`src/rtl/prog_clk_div.sv`:
```
// Multi-channel programmable clock-enable generator: per-channel period/high-time
// with shadowed config that is applied only at period boundaries.
module prog_clk_div #(
    parameter int          NUM_CH  = 2,
    parameter int          CNT_W   = 26,
    parameter int unsigned DEF_DIV = 2**26 - 1,
    parameter int unsigned DEF_HI  = 2**25,
    localparam int         CH_W    = (NUM_CH > 1) ? $clog2(NUM_CH) : 1
) (
    input  logic              CLK,
    input  logic              rst_n,
    input  logic [NUM_CH-1:0] en,
    input  logic              cfg_we,
    input  logic [CH_W-1:0]   cfg_ch,
    input  logic [CNT_W-1:0]  cfg_div,
    input  logic [CNT_W-1:0]  cfg_hi,
    output logic [NUM_CH-1:0] cfg_busy,
    output logic [NUM_CH-1:0] CLK_out,
    output logic [NUM_CH-1:0] tick
);

    typedef enum logic {
        ST_STOP = 1'b0,
        ST_RUN  = 1'b1
    } state_t;

    for (genvar i = 0; i < NUM_CH; i++) begin : g_ch
        state_t           state_q, state_d;
        logic [CNT_W-1:0] phase_q, phase_d;
        logic [CNT_W-1:0] div_q, div_d;
        logic [CNT_W-1:0] hi_q, hi_d;
        logic [CNT_W-1:0] sdiv_q, sdiv_d;
        logic [CNT_W-1:0] shi_q, shi_d;
        logic             busy_q, busy_d;
        logic             clk_q, clk_d;
        logic             tick_q, tick_d;
        logic             wr_hit;
        logic             wrap;

        // Out-of-range channel numbers never match any generated index.
        assign wr_hit = cfg_we && (int'(cfg_ch) == i);
        assign wrap   = (phase_q == div_q);

        always_comb begin
            state_d = state_q;
            phase_d = phase_q;
            div_d   = div_q;
            hi_d    = hi_q;
            sdiv_d  = sdiv_q;
            shi_d   = shi_q;
            busy_d  = busy_q;

            case (state_q)
                ST_STOP: begin
                    // A direct write while stopped supersedes anything still pending.
                    if (wr_hit) begin
                        div_d  = cfg_div;
                        hi_d   = cfg_hi;
                        busy_d = 1'b0;
                    end else if (en[i] && busy_q) begin
                        div_d  = sdiv_q;
                        hi_d   = shi_q;
                        busy_d = 1'b0;
                    end
                    if (en[i]) begin
                        state_d = ST_RUN;
                        phase_d = '0;
                    end
                end
                ST_RUN: begin
                    if (!en[i]) begin
                        state_d = ST_STOP;
                    end else if (wrap) begin
                        phase_d = '0;
                        if (busy_q) begin
                            div_d  = sdiv_q;
                            hi_d   = shi_q;
                            busy_d = 1'b0;
                        end
                    end else begin
                        phase_d = phase_q + CNT_W'(1);
                    end
                    // Applied above from the old shadow; a same-edge write re-arms it.
                    if (wr_hit) begin
                        sdiv_d = cfg_div;
                        shi_d  = cfg_hi;
                        busy_d = 1'b1;
                    end
                end
                default: state_d = ST_STOP;
            endcase

            clk_d  = (state_d == ST_RUN) && (phase_d < hi_d);
            tick_d = (state_d == ST_RUN) && (phase_d == '0);
        end

        always_ff @(posedge CLK or negedge rst_n) begin
            if (!rst_n) begin
                state_q <= ST_STOP;
                phase_q <= '0;
                div_q   <= CNT_W'(DEF_DIV);
                hi_q    <= CNT_W'(DEF_HI);
                sdiv_q  <= '0;
                shi_q   <= '0;
                busy_q  <= 1'b0;
                clk_q   <= 1'b0;
                tick_q  <= 1'b0;
            end else begin
                state_q <= state_d;
                phase_q <= phase_d;
                div_q   <= div_d;
                hi_q    <= hi_d;
                sdiv_q  <= sdiv_d;
                shi_q   <= shi_d;
                busy_q  <= busy_d;
                clk_q   <= clk_d;
                tick_q  <= tick_d;
            end
        end

        assign cfg_busy[i] = busy_q;
        assign CLK_out[i]  = clk_q;
        assign tick[i]     = tick_q;
    end

endmodule
```
`config.mk`:
```
export PLATFORM = ihp-sg13g2
export DESIGN_NAME = prog_clk_div
export DESIGN_NICKNAME = d
export VERILOG_FILES = /design/src/rtl/prog_clk_div.sv
export SDC_FILE = /design/constraint.sdc
export NUM_CORES = 1
export LEC_CHECK = 0
export ABC_AREA = 1
export BUFFER_PORTS_ARGS = -buffer_cell sg13g2_buf_2
export CAP_MARGIN = 15
export CORE_ASPECT_RATIO = 0.7
export CORE_UTILIZATION = 32
export CTS_CLUSTER_SIZE = 4
export DETAILED_ROUTE_END_ITERATION = 7
export HOLD_SLACK_MARGIN = 0.05
export PLACE_DENSITY = 0.46
export SLEW_MARGIN = 20
export SYNTH_ARGS = -nofsm -noshare
export SYNTH_HDL_FRONTEND = slang
export SYNTH_SLANG_ARGS = --single-unit
```
`constraint.sdc`:
```
create_clock -name CLK -period 5.05 [get_ports CLK]
set_clock_uncertainty 0.05 [all_clocks]
set_input_delay 0.2525 -clock CLK [delete_from_list [all_inputs] [get_ports CLK]]
set_output_delay 0.2525 -clock CLK [all_outputs]
set_load 0.01 [all_outputs]
```
Yosys cells after proc, flatten, opt, wreduce, memory -nomap -nowiden. Cells that the tools add are included.

ROM bits: 0. Word-level logic and storage cells: 101. Output and inout bits: 6. Latch bits: 0. Bits of input ports: 58. Memories kept: 0. Bits in writable memories: 0. Register bits after elaboration: 268.

Add/sub/neg operators: 2. Reductions and logical operators: 16. Equal/unequal tests: 14. $lt $le $gt $ge: 2. Multiplexer cells: 46. Div/mod/pow operators: 0. Bitwise operators: 3. Multiply operators: 0. Shifts and indexed selects: 0.

Operators by type and width (number): $mux W26 (26); $pmux W26 S2 (6); $add A26 B1 Y26 const B (2); $eq A26 B26 Y1 (2); $logic_not A26 Y1 (2); $lt A26 B26 Y1 (2); $mux W1 (12); $logic_and A1 B1 Y1 (8); $ne A2 B1 Y1 const B (4); $reduce_and A4 Y1 (2); $ne A3 B1 Y1 const B (2); $ne A3 B2 Y1 const B (2); $ne A3 B3 Y1 const B (2); $reduce_and A3 Y1 (2); $ne A2 B2 Y1 const B (2); $pmux W1 S2 (2); $reduce_and A2 Y1 (2); $not A1 Y1 (3).

Depth between registers and ports, before layout. Gate-level depths: netlist of run 1.

Word-level depth: 6. Gate-level depth with buffers: 31. Mapped depth without buffers: 29.

Least setup slack after synthesis of run 1. Ideal clock, no wire load.

Kind: input to register. From: input port en[0]. To: register g_ch[0].clk_q. Library setup time: 0.121 ns. Data required time: 4.879 ns. Arrival: 1.955 ns. Buffers on the path: 1. Stages: 25. Path slack: 2.924 ns. Path through: buf_16 nand2_2 nor2b_2 nand2_2 nor2b_2 nand2_2 nor2_2 nand2_2 nor3_2 nand3_1 nor3_2 nand2_2 inv_2 nand2_2 nor2_2 nand2_2 inv_2 nor2_1 nand2b_2 a21oi_1 nand4_1 nor2b_1 nand2_1 nand2_1 a21oi_2.

Cells in the longest elaborated chain, start to end: 6. Elaborated cells between the ends (all ways): 11. Those cells by class: 1 x order compare; 8 x mux; 2 x reduce/logical.

Ends and longest elaborated chain: start: declaration (RTL line 12) `input logic [NUM_CH-1:0] en,`; $logic_and A1 B1 Y1 (RTL line 60) `end else if (en[i] && busy_q) begin`; $mux W26 (RTL line 60); $mux W26 (RTL line 56) `if (wr_hit) begin`; $pmux W26 S2 (RTL line 53) `case (state_q)`; $lt A26 B26 Y1 (RTL line 93) `clk_d = (state_d == ST_RUN) && (phase_d < hi_d);`; $logic_and A1 B1 Y1 (*) (RTL line 93); via g_ch[0].clk_d (RTL line 35) `logic clk_q, clk_d;`; end signal: assignment (RTL line 116) `clk_q <= clk_d;`; end: declaration (RTL line 35).

The timed path passes the listed nets; every way through them passes the cells marked *. A chain may end at the register's enable or synchronous reset.

Worst setup path in the final report of run 1.
From: register g_ch[0].phase_q[12]. To: register g_ch[0].clk_q.

Cells in the longest elaborated chain, start to end: 6. Elaborated cells between the ends (all ways): 11. Those cells by class: 1 x add/sub; 1 x order compare; 1 x eq/ne; 7 x mux; 1 x reduce/logical.

Ends and longest elaborated chain: start: declaration (RTL line 29) `logic [CNT_W-1:0] phase_q, phase_d;`; start signal: assignment (RTL line 110) `phase_q <= phase_d;`; $add A26 B1 Y26 / $eq A26 B26 Y1 (equally long branches) (RTL line 81, 42); $mux W26 (RTL line 73) `end else if (wrap) begin`; $mux W26 (RTL line 71) `if (!en[i]) begin`; $pmux W26 S2 (RTL line 53); $lt A26 B26 Y1 (*) (RTL line 93); $logic_and A1 B1 Y1 (*) (RTL line 93); via g_ch[0].clk_d (RTL line 35).

Marked as above.

==> results of run 1 <==
-- state kept, by name, indices dropped and copies added (netlist names) --
register,flops
g_ch.busy_q,2
g_ch.clk_q,2
g_ch.div_q,52
g_ch.hi_q,52
g_ch.phase_q,52
g_ch.sdiv_q,52
g_ch.shi_q,52
g_ch.state_q,2
g_ch.tick_q,2
-- cells in the final DEF (no fill, tap or decap), types with 22 or more instances in the layout --
cell type / n
nand2_1: 335
dfrbpq_1: 268
inv_1: 263
nor2_1: 252
a21oi_1: 233
o21ai_1: 201
buf_1: 162
buf_16: 97
buf_2: 63
nor3_1: 54
nand3_1: 47
nand2b_1: 35
xnor2_1: 31
a22oi_1: 22
-- cell families after synthesis --
kind of cell,after synthesis
AND/OR/NAND/NOR,811
XOR/XNOR,46
AO/OA/AOI/OAI,471
buffers and inverters,400
multiplexers,17
flip-flops,268
-- power by group through the flow --
stage / Clock, mW / Sequential [mW] / Combinational, mW
global route: 3.87 / 3.39 / 0.802
global placement: 0 / 3.38 / 0.691
floorplan: 0 / 3.33 / 0.485
CTS: 3.77 / 3.37 / 0.704
detailed placement: 0 / 3.39 / 0.693
finish: 3.75 / 3.37 / 0.702
-- area by class of cell --
cell class | count | area (µm²)
inverter | 271 | 1490
multi-input combinational | 1345 | 11800
timing repair buffer | 237 | 1940
fill | 5400 | 52000
sequential | 268 | 13100
clock buffer | 97 | 4400
-- critical path: cells and delay by family (launching register included) --
kind	cells	cell delay (ps)
compound gates	2	150
buf+inv	4	690
flops	1	200
simple gates	24	1850
-- routing by layer --
layer   up-vias  global-route usage (%)  part of all wire, %
Metal5        -                       0                0.019
Metal4        2                 0.00394                  1.2
Metal3      153                    15.9                   54
Metal2     6286                    16.9                   45
Metal1     7070                       -                    -
-- final timing paths --
| kind | to | slack (ps) | cells after the start |
|---|---|---|---|
| hold / removal | g_ch[1].shi_q[9] | 90 | 3 |
| setup / recovery | g_ch[0].clk_q | 2010 | 30 |
| setup reg to reg | g_ch[0].clk_q | 2010 | 30 |
| min in group asynchronous | g_ch[0].sdiv_q[5] | 190 | 1 |
| max in group asynchronous | g_ch[0].hi_q[4] | 3500 | 6 |
| hold reg to reg | g_ch[0].sdiv_q[22] | 240 | 2 |
-- through the flow --
stage	area [µm²]	hold WS [ps]
floorplan	27600	218
global placement	28200	229
detailed placement	28200	234
CTS	32800	51.0
global route	32800	50.0
finish	32800	93.0
==> flow_summary.ini, run 1 <==
[run_status]
status = complete, but fails checks
violations = max-fanout violations

[sta]
slew_viol_final = 0
drv_fanout = 1
worst_slack_ps = 2010
slew_headroom_pct = 78.1
worstMarginPinSlew_ps = 548
setup_violations = 0
fmax_mhz = 329
final-hold-violation-count = 0
period_minus_slack_ps = 3040
fin_setup_tns_ps = 0
finalCritPeriodShare_pct = 60.3
rsz0062_at_grt = no

[floorplan]
die_x_um = 386
dieArea_mm2 = 0.108
start_util_pct = 32.5
rows = 64
die_h_um = 281
taps = 0
ios = 64
fp.coreArea_mm2 = 0.0848

[global_route]
antenna_found_initial = 0
grt_overflow = 0
grt_max_degree = 17
grt_util_all_layers_pct = 8.21
grt_pass1_wl_mm = 102
grt_pass1_vias = 14200

[pwr]
p_leak_nw = 3450
power_density_mw_per_mm2 = 238
vdd_drop_max_v = 0.00279
pwr-share-comb_pct = 9.0
p_switching_mw = 1.54
switching_share_pct = 19.6
clkPwrFrac_pct = 48.0
p_int_mw = 6.28
p_total_mw = 7.82
pwr-share-seq_pct = 43.1

[synthesis]
yosysTopAreaCell = dfrbpq_1
synth_ff_type = dfrbpq_1
synth_compound_area_share_pct = 15.9
syn_nets = 2071
syn_inst = 2013
synth_top_area_share_pct = 47.6
synth_xor_area_share_pct = 2.42
synth_comb_area_leader = simple AND/OR/NAND/NOR gates
syn_avg_cell_area_um2 = 13.7
syn-cell-area_mm2 = 0.0276
yosysMostFrequentCell = nand2_1
ys_seq_area_share_pct = 47.6
synthSimpleGateAreaFrac_pct = 23.5
ys_top_cells_by_count = nand2_1, dfrbpq_1, inv_1
ys_ff_latch = 268
yosys_warnings = 1
synth.area.mux_share_pct = 1.12
synth_area_leaders = dfrbpq_1, nand2_1, a21oi_1, nor2_1, o21ai_1
ys_types = 36

[clocking]
clock-sinks = 268
path_clk_slew_ps = 20
cts_hold_buf = 11
cts.htree.levels = 4
ctsResizeCount = 0
clk_latency_ps = 320
cts_tree = done
clock_tree.root_cell = buf_16
numCtsBuffers = 84
cts_setup_buffers = 0
max-clock-path-buffers = 3

[worst_setup_path]
max_stage_delay_ps = 260
crit_required_ps = 5190
path_common_cell = nand2_1
endpoint_kind = register
crit_type = register to register
worstReg2RegStart = g_ch[0].phase_q[12]
cp.arrival_ps = 3190
critPathLaunch = g_ch[0].phase_q[12]
critPathLaunchType = register
critPathMaxFanout = 8
critPathSlowestCell = nand2_1

[placed_design]
io_buffers = 63
place.gp.congestion = 0.478
dpl.hpwl_mm = 53.4
dp_slack_ps = 2040
placedCellCount = 2109

[finish]
layout-drive-gt1-share_pct = 9.06
utilization_pct = 38.7
final_nets = 2265
syn_to_final_growth_pct = 19.0
finalNonFillerCells = 2218
num_antenna_cells = 0

[routing]
drtPass1Iterations = 5
wl_metal4_um = 799
vias = 13500
wl_metal2_mm = 30.6
drt-vias-per-instance = 6.09
drtIter0Drc = 643
drtAntennaViolNets = 0
drt_wl_total_mm = 67.7
metal3_length_mm = 36.3
wl_per_cell_um = 30.5
drc_errors = 0

[worst_hold_path]
hp-class = primary input to register
min_from = cfg_hi[9]

[flow_run]
max_cap_viol_count = 0
No activity file was read; power rests on OpenSTA's default activity.
==> run 2, diff against run 1 <==
--- a/config.mk
+++ b/config.mk
@@ -13,7 +13,7 @@
 export CTS_CLUSTER_SIZE = 4
 export DETAILED_ROUTE_END_ITERATION = 7
 export HOLD_SLACK_MARGIN = 0.05
-export PLACE_DENSITY = 0.46
+export PLACE_DENSITY = 0.47
 export SLEW_MARGIN = 20
 export SYNTH_ARGS = -nofsm -noshare
 export SYNTH_HDL_FRONTEND = slang
==> constraint.sdc (replaced) <==
create_clock -name CLK -period 2.8 [get_ports CLK]
set_clock_uncertainty 0.05 [all_clocks]
set_input_delay 0.14 -clock CLK [delete_from_list [all_inputs] [get_ports CLK]]
set_output_delay 0.14 -clock CLK [all_outputs]
set_load 0.01 [all_outputs]
==> run 2 against run 1 <==
  * The run still ends with max-fanout violations unresolved
  * Die area did not move
  * Clock power is 81% higher
  * Worst hold slack worse by 8.3 ps
  * Final area rose by 2.8%
  * Flip-flop and latch count stayed put
  * Critical endpoint is now g_ch[1].clk_q
  * Fmax is 18% higher
  * Setup slack worse by 1800 ps
  * Combinational power is 87% higher
==> flow_summary.ini, run 2 (synthesized netlist as in run 1, its figures left out) <==
[global_route]
grt_util_all_layers_pct = 8.06
grt_pass1_wl_mm = 100
grt_max_degree = 17
grt_overflow = 0
grt_pass1_vias = 14400
antenna_found_initial = 0

[worst_hold_path]
min_from = cfg_div[12]
hp-class = primary input to register
min_to = g_ch[1].sdiv_q[12]
holdPathStages = 3

[routing]
drtAntennaViolNets = 0
drtPass1Iterations = 4
wl_metal4_um = 636
drt-vias-per-instance = 5.94
wl_metal2_mm = 29.4
wl_per_cell_um = 28.9
metal3_length_mm = 36.1
drtIter0Drc = 551
vias = 13600
drc_errors = 0
drt_wl_total_mm = 66.1
top_layer = Metal4

[finish]
mostFrequentLayoutCell = nand2_1
finalNonFillerCells = 2286
layout-drive-gt1-share_pct = 9.62
syn_to_final_growth_pct = 22.3
num_antenna_cells = 0
final_cell_mix = nand2_1, dfrbpq_1, inv_1, nor2_1, a21oi_1
final_nets = 2333
finish.instance_area_mm2 = 0.0337

[sta]
final-hold-violation-count = 0
slew_headroom_pct = 83.5
setup_violations = 0
drv_fanout = 1
fmax_mhz = 389
worst_slack_ps = 229
rsz0062_at_grt = yes
finalCritPeriodShare_pct = 91.8
slew_viol_final = 0
hold_slack_ps = 84.7
worstMarginPinSlew_ps = 414
period_minus_slack_ps = 2570

[worst_setup_path]
critPathLaunchType = register
worstReg2RegStart = g_ch[1].phase_q[0]
crit_required_ps = 2940
path_common_cell = nand2_1
critPathSlowestCell = dfrbpq_1
critPathMaxFanout = 7
crit_type = register to register
cp.arrival_ps = 2720
worstRegToRegCells = 25
reg2reg_to = g_ch[1].clk_q
cp_top_family = simple AND/OR/NAND/NOR gates
rrSetupSlack_ps = 230
critPathBufInv = 3
max_stage_delay_ps = 240
endpoint_kind = register

[floorplan]
taps = 0
ios = 64
fp.coreArea_mm2 = 0.0848
start_util_pct = 32.5
die_x_um = 386
die_h_um = 281
rows = 64
dieArea_mm2 = 0.108

[pwr]
p_total_mw = 14.2
vdd_drop_max_v = 0.0242
power_density_mw_per_mm2 = 420
p_leak_nw = 3400

[clocking]
clock-sinks = 268
cts_tree = done
cts.htree.levels = 4
max-clock-path-buffers = 3
numCtsBuffers = 84
clock_tree.root_cell = buf_16
path_clk_slew_ps = 20
clk_latency_ps = 320

[run_status]
violations = max-fanout violations
status = complete, but fails checks

[placed_design]
placedCellCount = 2135
dpl.hpwl_mm = 52.1
placed_area_mm2 = 0.0285
io_buffers = 63
place.gp.congestion = 0.486
dp_slack_ps = 213

[flow_run]
max_cap_viol_count = 0
run 2: what timing repair did:
action,CTS,global route
hold buffers,52,0
setup endpoints to repair,0,2
resized for setup,0,2
endpoints found under the hold margin,125,0
setup buffers,0,2
run 2: area by class of cell:
type                            count  area, µm²
Multi-Input combinational cell   1345      11900
Timing Repair Buffer              305       2850
Fill cell                        5373      51000
Clock buffer                       97       4400
Inverter                          271       1490
Sequential cell                   268      13100
run 2: how the worst max path moves through the flow:
| stage | startpoint | endpoint | slack [ps] | cells after the start |
|---|---|---|---|---|
| 2_1_floorplan | g_ch[0].phase_q[0] | g_ch[0].clk_q | 770 | 24 |
| 3_3_place_gp | g_ch[0].div_q[9] | g_ch[0].clk_q | 260 | 21 |
| 3_5_place_dp | g_ch[1].phase_q[0] | g_ch[1].clk_q | 210 | 25 |
| 4_1_cts | g_ch[1].phase_q[0] | g_ch[1].clk_q | 200 | 25 |
| 5_1_grt | g_ch[1].phase_q[0] | g_ch[1].clk_q | -80 | 25 |
| 6_report | g_ch[1].phase_q[0] | g_ch[1].clk_q | 230 | 25 |
run 2: per-layer routing:
layer	global-route usage, %	up-vias
Metal2	16.0	6240
Metal1	-	7198
Metal5	0	-
Metal3	16.1	135
Metal4	0.0118	0
run 2: worst reg2reg max path, stage by stage (launching register included):
cell and delay (ps):
dfrbpq_1 240, inv_1 100, nand2_1 70, nand2_1 60, nor2_1 70, nand2_1 60
nor2_1 90, nand2_1 110, nor2_2 130, nand2_2 120, buf_2 140, buf_1 150
o21ai_1 120, and2_1 130, nor2_1 50, nand2b_1 80, nor4_1 130, nand2_1 80
nand2_1 70, nand2_1 60, nand2_1 50, nand2_1 50, nand2_1 60, nand2_1 60
nand2_1 40, a21oi_1 60
run 2: through the flow:
step / setup TNS, ps / util, %
floorplan: 0 / -
global placement: 0 / 33.6
detailed placement: 0 / 33.6
CTS: 0 / 39.8
global route: -75.7 / 39.8
finish: 0 / 39.8
run 2: power breakdown:
part           total (mW)  switching (mW)  internal (mW)
clock                6.77            1.76           5.01
sequential           6.08           0.235           5.84
combinational        1.31           0.781          0.525
total                14.2            2.78           11.4
==> run 3, diff against run 2 <==
--- a/config.mk
+++ b/config.mk
@@ -8,12 +8,14 @@
 export ABC_AREA = 1
 export BUFFER_PORTS_ARGS = -buffer_cell sg13g2_buf_2
 export CAP_MARGIN = 15
+export CELL_PAD_IN_SITES_DETAIL_PLACEMENT = 0
+export CELL_PAD_IN_SITES_GLOBAL_PLACEMENT = 1
 export CORE_ASPECT_RATIO = 0.7
 export CORE_UTILIZATION = 32
 export CTS_CLUSTER_SIZE = 4
 export DETAILED_ROUTE_END_ITERATION = 7
 export HOLD_SLACK_MARGIN = 0.05
-export PLACE_DENSITY = 0.47
+export PLACE_DENSITY = 0.58
 export SLEW_MARGIN = 20
 export SYNTH_ARGS = -nofsm -noshare
 export SYNTH_HDL_FRONTEND = slang
==> run 3 against run 2 <==
  * The flow still finishes with violations (max-fanout violations)
  * Die area did not move
  * Combinational power barely moved
  * Cell count rose by 0.57%
  * Non-clock buffer count rose by 12
  * Sequential share of layout area fell by 0.15 points
  * Via count rose by 0.42%
  * Clock-buffer cell count did not move
  * Critical endpoint is now g_ch[0].clk_q
  * Largest power group unchanged
  * Routed wire length rose by 2.9%
  * Critical path depth fell by 3
==> flow_summary.ini, run 3 (synthesized netlist as in run 1, its figures left out) <==
[run_status]
status = complete, but fails checks
violations = max-fanout violations

[clocking]
cts.htree.levels = 4
clock-sinks = 268
numCtsBuffers = 84
cts_tree = done
clk_latency_ps = 320
path_clk_slew_ps = 20
clock_tree.root_cell = buf_16
max-clock-path-buffers = 3

[worst_setup_path]
critPathLaunchType = register
crit_type = register to register
endpoint_kind = register
critPathBufInv = 3
critPathSlowestCell = dfrbpq_1
crit_chain = nor2b_2 -> nand2_2 -> nor2b_2 -> nand2_2 -> nor2_2 -> inv_4 -> nor2_2 -> nand2_2 -> nor3_2 -> nand3_1 -> nand2b_2 -> nor2_2 -> nand3_1 -> nand2_2 -> inv_2 -> nor3_2 -> inv_2 -> o21ai_1 -> nor2_2 -> a22oi_1 -> nand2_2 -> a21oi_2
path_common_cell = nand2_2
crit_required_ps = 2940
max_stage_delay_ps = 260
cp.arrival_ps = 2710
critPathMaxFanout = 4
cp_top_family = simple AND/OR/NAND/NOR gates

[sta]
fmax_mhz = 389
slew_viol_final = 0
slew_headroom_pct = 79.0
drv_fanout = 1
fin_setup_tns_ps = 0
finalCritPeriodShare_pct = 91.8
setup_violations = 0
rsz0062_at_grt = no
period_minus_slack_ps = 2570
hold_slack_ps = 229
worstMarginPinSlew_ps = 528
final-hold-violation-count = 0

[worst_hold_path]
hp-class = primary input to asynchronous set/reset pin

[finish]
multiInputGateArea_mm2 = 0.0119
layout-drive-gt1-share_pct = 9.66
syn_to_final_growth_pct = 22.8
fillers = 5346
finish.instance_area_mm2 = 0.0339
final_cell_mix = nand2_1, dfrbpq_1, inv_1, nor2_1, a21oi_1
seq_area_mm2 = 0.0131
final_nets = 2345
mostFrequentLayoutCell = nand2_1
utilization_pct = 39.9

[floorplan]
start_util_pct = 32.5
ios = 64
dieArea_mm2 = 0.108
taps = 0
die_h_um = 281
die_x_um = 386
rows = 64
fp.coreArea_mm2 = 0.0848

[placed_design]
placed_area_mm2 = 0.0285
dpl.hpwl_mm = 54.0
io_buffers = 63
place.gp.congestion = 0.487

[global_route]
grt_util_all_layers_pct = 8.30
grt_pass1_vias = 14300
grt_max_degree = 17
grt_overflow = 0
antenna_found_initial = 0
grt_pass1_wl_mm = 102

[routing]
drc_errors = 0
wl_per_cell_um = 29.6
drtPass1Iterations = 4
drt_wl_total_mm = 68.1
drtIter0Drc = 503
drt-vias-per-instance = 5.93
drtAntennaViolNets = 0
vias = 13600

[pwr]
p_int_mw = 11.4
pwr-share-comb_pct = 9.3
p_switching_mw = 2.80
clkPwrFrac_pct = 47.8
vdd_drop_max_v = 0.0144
power_density_mw_per_mm2 = 419
pwr-share-seq_pct = 43.0
switching_share_pct = 19.7
p_leak_nw = 3400

[flow_run]
max_cap_viol_count = 0
run 3: final timing paths:
kind / startpoint / slack, ps / depth (start not counted) / end
worst max-delay path: g_ch[0].phase_q[1] / 230 / 22 / g_ch[0].clk_q
worst min-delay path: rst_n / 230 / 2 / g_ch[1].sdiv_q[5]
worst max register to register: g_ch[0].phase_q[1] / 230 / 22 / g_ch[0].clk_q
worst min register to register: g_ch[0].sdiv_q[22] / 240 / 2 / g_ch[0].sdiv_q[22]
max in group asynchronous: rst_n / 1710 / 5 / g_ch[0].div_q[23]
min in group CLK: cfg_ch / 230 / 7 / g_ch[1].hi_q[1]
run 3: area by class of cell:
| class | instances | share of cell area [%] |
|---|---|---|
| inverters | 271 | 4.43 |
| clock buffers | 97 | 13.0 |
| flip-flops and latches | 268 | 38.8 |
| repair buffers | 317 | 8.78 |
| diodes | 1 | 0.0161 |
| multi-input cells | 1345 | 35.0 |
run 3: metal layers:
| layer | wire, µm | vias to the layer above | share of wire [%] | GRT usage, % |
|---|---|---|---|---|
| Metal2 | 29900 | 6261 | 44 | 16.3 |
| Metal1 | - | 7231 | - | - |
| Metal5 | 19 | - | 0.028 | 0 |
| Metal4 | 706 | 2 | 1.0 | 0.00788 |
| Metal3 | 37400 | 136 | 55 | 16.7 |
run 3: timing repair:
action                     in CTS  in global routing
hold endpoints to repair      114                  3
setup buffers                   0                  3
gates resized for setup         0                  5
hold buffers                   51                  3
setup endpoints to repair       0                  2
run 3: power groups by stage:
stage / combinational (mW) / clock, mW / sequential, mW
after global placement: 1.25 / 0 / 6.12
after floorplan: 0.875 / 0 / 6.01
final: 1.31 / 6.77 / 6.09
after CTS: 1.31 / 6.82 / 6.09
after detailed placement: 1.26 / 0 / 6.12
after global routing: 1.49 / 7.02 / 6.14
run 3: worst reg2reg max path: stages (launching register included):
cell and delay, ps:
dfrbpq_1 260, nor2b_2 190, nand2_2 70, nor2b_2 90, nand2_2 70, nor2_2 130, inv_4 50, nor2_2 80
nand2_2 90, nor3_2 120, nand3_1 130, nand2b_2 160, nor2_2 90, nand3_1 130, nand2_2 50, inv_2 30
nor3_2 90, inv_2 50, o21ai_1 130, nor2_2 60, a22oi_1 180, nand2_2 80, a21oi_2 60
run 3: through the flow:
stage               setup slack (ps)  total power, mW  cells
floorplan                        772             6.89   2013
CTS                              169             14.2   2292
detailed placement               197             7.39   2144
global route                   0.421             14.7   2298
finish                           230             14.2   2299
global placement                 209             7.38   2144
